<file path="src/rtl/mem_lsu_ctrl_if.sv">
// Bundle between the MEM-stage load/store controller and its environment: the core-side
// request/response handshake plus the data-RAM port. "slave" is the controller's view;
// "master" is the core + RAM side.
interface mem_lsu_ctrl_if #(
  parameter int unsigned WIDTH = 32,
  parameter int unsigned DEPTH = 1024
);
  localparam int unsigned AW = $clog2(DEPTH);

  // Core request
  logic             req_valid;
  logic             req_ready;
  logic             req_we;
  logic [1:0]       req_size;
  logic             req_unsigned;
  logic [31:0]      req_addr;
  logic [31:0]      req_wdata;

  // Core response
  logic             rsp_valid;
  logic [31:0]      rsp_rdata;
  logic             rsp_err;

  // Data RAM port
  logic             mem_write_en;
  logic [AW-1:0]    mem_addr;
  logic [WIDTH-1:0] mem_wdata;
  logic [WIDTH-1:0] mem_rdata;

  modport master (
    output req_valid, req_we, req_size, req_unsigned, req_addr, req_wdata,
    input  req_ready,
    input  rsp_valid, rsp_rdata, rsp_err,
    input  mem_write_en, mem_addr, mem_wdata,
    output mem_rdata
  );

  modport slave (
    input  req_valid, req_we, req_size, req_unsigned, req_addr, req_wdata,
    output req_ready,
    output rsp_valid, rsp_rdata, rsp_err,
    output mem_write_en, mem_addr, mem_wdata,
    input  mem_rdata
  );
endinterface

</file>
<file path="src/rtl/mem_lsu_ctrl.sv">
// Load/store controller for the data port of a word-wide RAM with 1-cycle synchronous read.
// One request outstanding; handles byte/half lane selection, sign/zero extension on loads and
// read-modify-write for sub-word stores.
// Optional feature: define MEM_MISALIGN_TRAP_EN to answer misaligned half/word accesses with
// rsp_err and no RAM access; otherwise low address bits are masked to natural alignment.
module mem_lsu_ctrl #(
  parameter int unsigned WIDTH = 32,
  parameter int unsigned DEPTH = 1024
) (
  input logic          clock,
  input logic          reset,
  mem_lsu_ctrl_if.slave bus
);
  localparam int unsigned AW = $clog2(DEPTH);

  typedef enum logic [1:0] {StIdle, StAccess, StMerge, StResp} state_e;

  state_e        state_q, state_d;
  logic          we_q;
  logic [1:0]    size_q;
  logic          unsigned_q;
  logic [1:0]    off_q;
  logic [AW-1:0] addr_q;
  logic [31:0]   wdata_q;
  logic          err_q;

  logic          accept;
  logic          trap;
  logic [1:0]    off;
  logic [31:0]   shifted;
  logic [31:0]   load_val;
  logic [31:0]   lane_mask;
  logic [31:0]   merged;

  // Bits above the word index only alias onto the same RAM word.
  logic unused_addr;
  assign unused_addr = ^bus.req_addr[31:AW+2];

  assign accept = bus.req_valid && (state_q == StIdle) && !reset;

  // Decode the byte offset of the request and whether it must trap.
  always_comb begin
    unique case (bus.req_size)
      2'b00:   off = bus.req_addr[1:0];
      2'b01:   off = {bus.req_addr[1], 1'b0};
      default: off = 2'b00;
    endcase
`ifdef MEM_MISALIGN_TRAP_EN
    trap = ((bus.req_size == 2'b01) && bus.req_addr[0]) ||
           (bus.req_size[1] && (bus.req_addr[1:0] != 2'b00));
`else
    trap = 1'b0;
`endif
  end

  // State register.
  always_ff @(posedge clock) begin
    if (reset) state_q <= StIdle;
    else       state_q <= state_d;
  end

  // Capture request fields on acceptance.
  always_ff @(posedge clock) begin
    if (reset) begin
      we_q       <= 1'b0;
      size_q     <= 2'b00;
      unsigned_q <= 1'b0;
      off_q      <= 2'b00;
      addr_q     <= '0;
      wdata_q    <= '0;
      err_q      <= 1'b0;
    end else if (accept) begin
      we_q       <= bus.req_we;
      size_q     <= bus.req_size;
      unsigned_q <= bus.req_unsigned;
      off_q      <= off;
      addr_q     <= bus.req_addr[AW+1:2];
      wdata_q    <= bus.req_wdata;
      err_q      <= trap;
    end
  end

  // Next-state logic.
  always_comb begin
    state_d = state_q;
    unique case (state_q)
      StIdle:   if (accept) state_d = trap ? StResp : StAccess;
      StAccess: state_d = (we_q && !size_q[1]) ? StMerge : StResp;
      StMerge:  state_d = StResp;
      StResp:   state_d = StIdle;
    endcase
  end

  // Lane extraction for loads and lane replacement for sub-word stores.
  always_comb begin
    shifted = bus.mem_rdata >> {off_q, 3'b000};
    if (size_q == 2'b00) begin
      load_val  = {{24{shifted[7] & ~unsigned_q}}, shifted[7:0]};
      lane_mask = 32'h0000_00ff << {off_q, 3'b000};
    end else if (size_q == 2'b01) begin
      load_val  = {{16{shifted[15] & ~unsigned_q}}, shifted[15:0]};
      lane_mask = 32'h0000_ffff << {off_q, 3'b000};
    end else begin
      load_val  = bus.mem_rdata;
      lane_mask = 32'hffff_ffff;
    end
    merged = (bus.mem_rdata & ~lane_mask) | ((wdata_q << {off_q, 3'b000}) & lane_mask);
  end

  // Outputs; everything is forced low while reset is asserted so an aborted MERGE never writes.
  always_comb begin
    bus.req_ready    = 1'b0;
    bus.rsp_valid    = 1'b0;
    bus.rsp_rdata    = '0;
    bus.rsp_err      = 1'b0;
    bus.mem_write_en = 1'b0;
    bus.mem_addr     = '0;
    bus.mem_wdata    = '0;
    if (!reset) begin
      unique case (state_q)
        StIdle: bus.req_ready = 1'b1;
        StAccess: begin
          bus.mem_addr = addr_q;
          if (we_q && size_q[1]) begin
            bus.mem_write_en = 1'b1;
            bus.mem_wdata    = wdata_q;
          end
        end
        StMerge: begin
          bus.mem_addr     = addr_q;
          bus.mem_write_en = 1'b1;
          bus.mem_wdata    = merged;
        end
        StResp: begin
          bus.rsp_valid = 1'b1;
          bus.rsp_err   = err_q;
          if (!we_q && !err_q) bus.rsp_rdata = load_val;
        end
      endcase
    end
  end
endmodule
</file>
<file path="src/flat_wrapper.sv">
// flat-port wrapper written by rule: the top's interface ports become plain ports
module mem_lsu_ctrl_flat 
#(
  parameter int unsigned WIDTH = 32,
  parameter int unsigned DEPTH = 1024
)
  (clock, reset, bus_req_valid, bus_req_we, bus_req_size, bus_req_unsigned, bus_req_addr, bus_req_wdata, bus_req_ready, bus_rsp_valid, bus_rsp_rdata, bus_rsp_err, bus_mem_write_en, bus_mem_addr, bus_mem_wdata, bus_mem_rdata);
  mem_lsu_ctrl_if #(.WIDTH(WIDTH), .DEPTH(DEPTH)) bus_i ();
  input logic clock;
  input logic reset;
  input wire logic [$bits(bus_i.req_valid)-1:0] bus_req_valid;
  input wire logic [$bits(bus_i.req_we)-1:0] bus_req_we;
  input wire logic [$bits(bus_i.req_size)-1:0] bus_req_size;
  input wire logic [$bits(bus_i.req_unsigned)-1:0] bus_req_unsigned;
  input wire logic [$bits(bus_i.req_addr)-1:0] bus_req_addr;
  input wire logic [$bits(bus_i.req_wdata)-1:0] bus_req_wdata;
  output wire logic [$bits(bus_i.req_ready)-1:0] bus_req_ready;
  output wire logic [$bits(bus_i.rsp_valid)-1:0] bus_rsp_valid;
  output wire logic [$bits(bus_i.rsp_rdata)-1:0] bus_rsp_rdata;
  output wire logic [$bits(bus_i.rsp_err)-1:0] bus_rsp_err;
  output wire logic [$bits(bus_i.mem_write_en)-1:0] bus_mem_write_en;
  output wire logic [$bits(bus_i.mem_addr)-1:0] bus_mem_addr;
  output wire logic [$bits(bus_i.mem_wdata)-1:0] bus_mem_wdata;
  input wire logic [$bits(bus_i.mem_rdata)-1:0] bus_mem_rdata;
  assign bus_i.req_valid = bus_req_valid;
  assign bus_i.req_we = bus_req_we;
  assign bus_i.req_size = bus_req_size;
  assign bus_i.req_unsigned = bus_req_unsigned;
  assign bus_i.req_addr = bus_req_addr;
  assign bus_i.req_wdata = bus_req_wdata;
  assign bus_req_ready = bus_i.req_ready;
  assign bus_rsp_valid = bus_i.rsp_valid;
  assign bus_rsp_rdata = bus_i.rsp_rdata;
  assign bus_rsp_err = bus_i.rsp_err;
  assign bus_mem_write_en = bus_i.mem_write_en;
  assign bus_mem_addr = bus_i.mem_addr;
  assign bus_mem_wdata = bus_i.mem_wdata;
  assign bus_i.mem_rdata = bus_mem_rdata;
  mem_lsu_ctrl #(.WIDTH(WIDTH), .DEPTH(DEPTH)) u_core (.clock(clock), .reset(reset), .bus(bus_i));
endmodule
</file>
<file path="config.mk">
export PLATFORM = asap7
export DESIGN_NAME = mem_lsu_ctrl_flat
export DESIGN_NICKNAME = d
export VERILOG_FILES = /design/src/rtl/mem_lsu_ctrl_if.sv /design/src/rtl/mem_lsu_ctrl.sv /design/src/flat_wrapper.sv
export SDC_FILE = /design/constraint.sdc
export NUM_CORES = 1
export LEC_CHECK = 0
export BUFFER_PORTS_ARGS = -buffer_cell BUFx2_ASAP7_75t_R
export CELL_PAD_IN_SITES_DETAIL_PLACEMENT = 1
export CELL_PAD_IN_SITES_GLOBAL_PLACEMENT = 2
export CORE_MARGIN = 1.2
export CORE_UTILIZATION = 32
export CORNER = TC
export CTS_CLUSTER_SIZE = 28
export DETAILED_ROUTE_END_ITERATION = 12
export PLACE_DENSITY_LB_ADDON = 0.1
export SKIP_CTS_REPAIR_TIMING = 1
export SLEW_MARGIN = 5
export SYNTH_ARGS = -nofsm -noshare
export SYNTH_HDL_FRONTEND = slang
export SYNTH_SLANG_ARGS = --single-unit
</file>
<file path="constraint.sdc">
# times in ps, capacitances in fF
create_clock -name clock -period 590 [get_ports clock]
set_clock_uncertainty 5 [all_clocks]
set_input_delay 147.5 -clock clock [delete_from_list [all_inputs] [get_ports clock]]
set_output_delay 147.5 -clock clock [all_outputs]
set_load 10 [all_outputs]
</file>
==> metrics.txt, run 1 <==
status completed; commonest non-fill, non-tap cell in the layout BUFx2; syn_nets between 600 and 700; # DRC 0; Synth area leader DFFHQNx1; CTS Buf Count 5; crit share post-route between 90% and 100%; Synth Cell Area around 58 um2; Final ANT Viol Nets 0; Crit Path Class reg2out; crit path cell chain BUFx6f -> AND2x2 -> AOI21x1 -> AO221x1 -> AO32x1 -> BUFx2; CTS Sinks 50; CP Capture Type output pin; max frequency around 1.7 GHz; RD Place Congestion between 0.5 and 0.6; Final Critical Period roughly 570 ps; clock-pin slew on the worst setup and hold paths between 30 and 40 ps; Post-Syn Area per Cell roughly 0.11 um2; First-pass DRT Iterations 4; Post-Syn Instances around 520; Synth async-reset ratio 0%; aggregate routed wire length a little under 2000 um; IO Pins roughly 180; CTS max path bufs 2; # H-tree levels 2; Clk Tree Root Cell BUFx4; GRT Resource Usage Total under 10%; CP startpoint kind register; Slew @ Worst Pin between 150 and 200 ps; Leakage ~70 nW; number of global-route vias before repair a little over 5,000; Most used DFF post-synth DFFHQNx1; Max IR drop VDD 1.33 mV; synth top area cells DFFHQNx1, AO21x1, OA21x2, AND2x2, AND3x1; Row Count around 50; crit path DAT about 420 ps; Die Wd ~16 um; CP max stage delay 100 ps; die area between 200 and 300 um2; commonest cells after routing, fill and taps aside BUFx2, AO21x1, OA21x2, DFFHQNx1; vias post-DR roughly 5,500; share of the synthesized area in the top cell type around a quarter; WP data required between 400 and 500 ps; largest net degree at the start of global routing between 40 and 50; final hold violations 0; Pins Over Slew Limit 0; Synth Register Bits 50; synth-to-layout area growth 22.2%; share of layout cells above drive strength 1 about half; Register Area between 10 and 15 um2; setup TNS 0 ps; distinct cell type count after synthesis 29; Min-Delay Path Class reg2reg; via/cell ratio approximately 7.3; Multi-input gate area about 38 um2; Routed WL per cell 2.59 um; core area between 150 and 200 um2; Inserted Diodes 0; Port-buffer cells around 160; Post-DP HPWL roughly 1500 um; max_slew headroom around 50%; CP max stage cell DFFHQNx2; min-delay src u_core.addr_q[6]; # nets final 750; Iter 0 DRT Violations 157; CP startpoint u_core.off_q[1]; final setup violation count 0; Fill cells 1,232; grt ovf 0; Hold WS approximately 63 ps; Die Ht approximately 16 um; worst reg2reg startpoint u_core.state_q[0]; Worst-Skew Late Latency a little over 60 ps; Worst Path Max Fanout 39; RSZ-0062 raised after global routing no; Synth warnings 1; Max Cap Violations 0; effective utilization at floorplan about a third; pwr/cell area approximately 4400 nW/um2; first-pass GRT wire length roughly 2800 um; register area share after synthesis ~25%; TritonCTS clock tree built
-- registers in the layout, indices dropped and copies added (netlist names) --
register,flops
u_core.state_q,2
u_core.addr_q,10
u_core.unsigned_q,1
u_core.we_q,1
u_core.size_q,2
u_core.off_q,2
u_core.wdata_q,32
-- logic make-up (layout without fill, tap and decap cells) --
family,count (synthesis),in the layout,share of synthesized area (%)
buf+inv,90,221,10.1
simple gates,170,170,25.9
other cells,1,1,0.0752
flops,50,50,25.1
compound gates,206,206,38.8
-- power by group --
part,switching (W),internal (W),leakage (nW)
logic,0.0000675,0.0000499,56.8
clock network,0.0000378,0.0000346,1.57
registers,0.00000808,0.000115,11.3
total,0.000113,0.000200,69.7
-- critical path, delay by kind of cell, from the launching register on --
kind	cells	cell delay, ps
and+or+nand+nor	1	49
buffers and inverters	2	87
DFF	1	100
AOI/OAI and AO/OA	3	106
-- path summary, 6_finish.rpt --
path | endpoint | slack [ps] | cells after the start
max | bus_mem_wdata[20] | 16 | 6
min | u_core.addr_q[6] | 63 | 2
max reg2reg | u_core.addr_q[1] | 280 | 4
min reg2reg | u_core.addr_q[6] | 63 | 2
-- stage by stage --
stage	setup slack, ps	power [W]	instances	util [%]	cell area (um2)
3_3_place_gp	65.3	0.000244	738	39.3	69.7
6_report	16.1	0.000313	746	40.1	71.1
3_5_place_dp	66.2	0.000245	738	39.3	69.7
4_1_cts	16.2	0.000314	746	40.1	71.0
2_1_floorplan	80.4	0.000222	517	-	58.1
5_1_grt	10.0	0.000323	746	40.1	71.1
-- synthesized netlist by cell type, types with 4 or more instances --
library cell / count
AND2x2: 48
AND3x1: 48
AO21x1: 64
AO221x1: 9
AO222x2: 6
AO22x1: 24
AO32x1: 23
AOI21x1: 4
BUFx2: 32
BUFx3: 8
BUFx6f: 6
DFFHQNx1: 50
INVx1: 42
NAND2x1: 21
NOR2x1: 20
OA211x2: 12
OA21x2: 49
OAI21x1: 13
OR2x2: 17
OR3x1: 9
-- routing by layer --
layer / track usage [%] / wire length [um] / vias to the layer above
M5: 2.78 / 98 / 0
M3: 16.9 / 833 / 368
M6: 0 / 0 / 0
M2: 21.0 / 804 / 2915
M4: 3.19 / 192 / 89
M7: 0 / 0 / -
M1: - / - / 2111
-- area by class of cell --
type	count	area share, %
Tie cell	1	0.0616
Clock inverter	2	0.595
Timing Repair Buffer	169	17.7
Clock buffer	6	1.33
Sequential cell	50	20.5
Inverter	44	2.77
Tap cell	98	4.02
Multi-Input combinational cell	376	53.0
(Power assumes the default switching activity.)
==> inputs of run 2 (changes only) <==
- RECOVER_POWER: unset -> 100
==> metrics.txt, run 2 (synthesized netlist as in run 1, its figures left out) <==
status completed; vias post-DR approximately 5,500; Register-to-Register Path Depth 4; final hold violations 0; Final Critical Period between 500 and 600 ps; largest net degree at the start of global routing between 40 and 50; Routed WL per cell approximately 2.6 um; max frequency around 1.7 GHz; min-delay src u_core.addr_q[6]; effective utilization at floorplan around a third; number of global-route vias before repair slightly above 5,000; Top reg by flops u_core.wdata_q; Die Ht about 16 um; Inserted Diodes 0; Max Cap Violations 0; Hold Path Stages 2; TritonCTS clock tree built; Port-buffer cells between 150 and 200; # DRC 0; R2R setup slack between 150 and 200 ps; Clk Tree Root Cell BUFx4; CTS Buf Count 5; via/cell ratio approximately 7.4; Crit Path Class reg2out; Max IR drop VDD 1.33 mV; commonest non-fill, non-tap cell in the layout BUFx2; max_slew headroom a little under an eighth; share of layout cells above drive strength 1 ~48%; crit share post-route 97.3%; # nets final 750; First-pass DRT Iterations 4; grt ovf 0; Die Wd between 15 and 20 um; RSZ-0062 raised after global routing no; CTS Sinks 50; Worst-Skew Late Latency slightly above 60 ps; CP startpoint kind register; Leakage just under 70 nW; die area roughly 250 um2; Slew @ Worst Pin ~280 ps; max reg flops 32; fin worst setup slack approximately 16 ps; Min-Delay Path Class reg2reg; Iter 0 DRT Violations approximately 160; Row Count 49; WP data required 438 ps; Post-DP HPWL approximately 1500 um; crit path DAT 421 ps; final setup violation count 0; synth-to-layout area growth 21.8%; pre-CTS setup slack between 60 and 70 ps; Register Area 14.6 um2; aggregate routed wire length 1930 um; WHS Endpoint u_core.addr_q[6]; worst reg2reg startpoint u_core.state_q[0]; Regs by FF count u_core.wdata_q (32), u_core.addr_q (10); Reg-to-Reg End u_core.addr_q[1]; commonest cells after routing, fill and taps aside BUFx2, AO21x1, OA21x2, DFFHQNx1; Final ANT Viol Nets 0; first-pass GRT wire length around 2800 um; core area about 180 um2; # H-tree levels 2; GRT Resource Usage Total between 8 and 9%; CP Capture Type output pin; clock-pin slew on the worst setup and hold paths between 30 and 40 ps; setup TNS 0 ps; RD Place Congestion 0.572; Hold WS 62.5 ps; Multi-input gate area about 38 um2; Fill cells between 1,000 and 1,500; CTS max path bufs 2; pwr/cell area ~4400 nW/um2; IO Pins 181; Worst Path Max Fanout 39; Pins Over Slew Limit 0
run 2: cell types whose count changed in the layout (fill, tap and decap cells not counted):
cell     delta
BUFx2       +6
BUFx3       -5
AND4x1      +1
AND4x2      -1
BUFx6f      -1
INVx1       +1
INVx2       -1
NAND2x1     +1
NAND2x2     -1
run 2: per-stage QoR:
stage,instances,total power (W),utilization (%),cell area (um2)
3_5_place_dp,738,0.000245,39.3,69.7
6_report,746,0.000312,40.0,70.8
4_1_cts,746,0.000314,40.1,71.0
3_3_place_gp,738,0.000244,39.3,69.7
5_1_grt,746,0.000323,40.0,70.8
2_1_floorplan,517,0.000222,-,58.1
run 2: cell type report:
type	count	share of cell area [%]
Multi-Input combinational cell	376	53.0
Sequential cell	50	20.6
Timing Repair Buffer	169	17.6
Tap cell	98	4.03
Inverter	44	2.76
Clock buffer	6	1.34
Clock inverter	2	0.597
Tie cell	1	0.0618
run 2: layer usage:
layer | part of all wire, % | routed length, um | up-vias | global-route usage, %
M7 | 0 | 0 | - | 0
M6 | 0 | 0 | 0 | 0
M5 | 5.1 | 98 | 0 | 2.78
M4 | 9.7 | 188 | 91 | 3.19
M3 | 43 | 834 | 368 | 16.9
M2 | 42 | 809 | 2937 | 21.0
M1 | - | - | 2111 | -
run 2: worst max-delay path, cell delays in order (launching register included):
cell      delay [ps]
DFFHQNx2         100
BUFx6f            47
AND2x2            49
AOI21x1           45
AO221x1           34
AO32x1            27
BUFx2             39
run 2: report_power, final:
group          switching [W]  internal [W]
Clock              0.0000378     0.0000346
Sequential        0.00000805      0.000115
Combinational      0.0000673     0.0000495
run 2: worst max-delay path by stage:
stage,from,to,slack [ps]
global placement,reset,bus_mem_wdata[31],65
finish,u_core.off_q[1],bus_mem_wdata[20],16
detailed placement,reset,bus_mem_wdata[31],66
global route,u_core.off_q[1],bus_mem_wdata[21],10
CTS,u_core.off_q[1],bus_rsp_rdata[16],16
floorplan,reset,bus_rsp_rdata[11],80
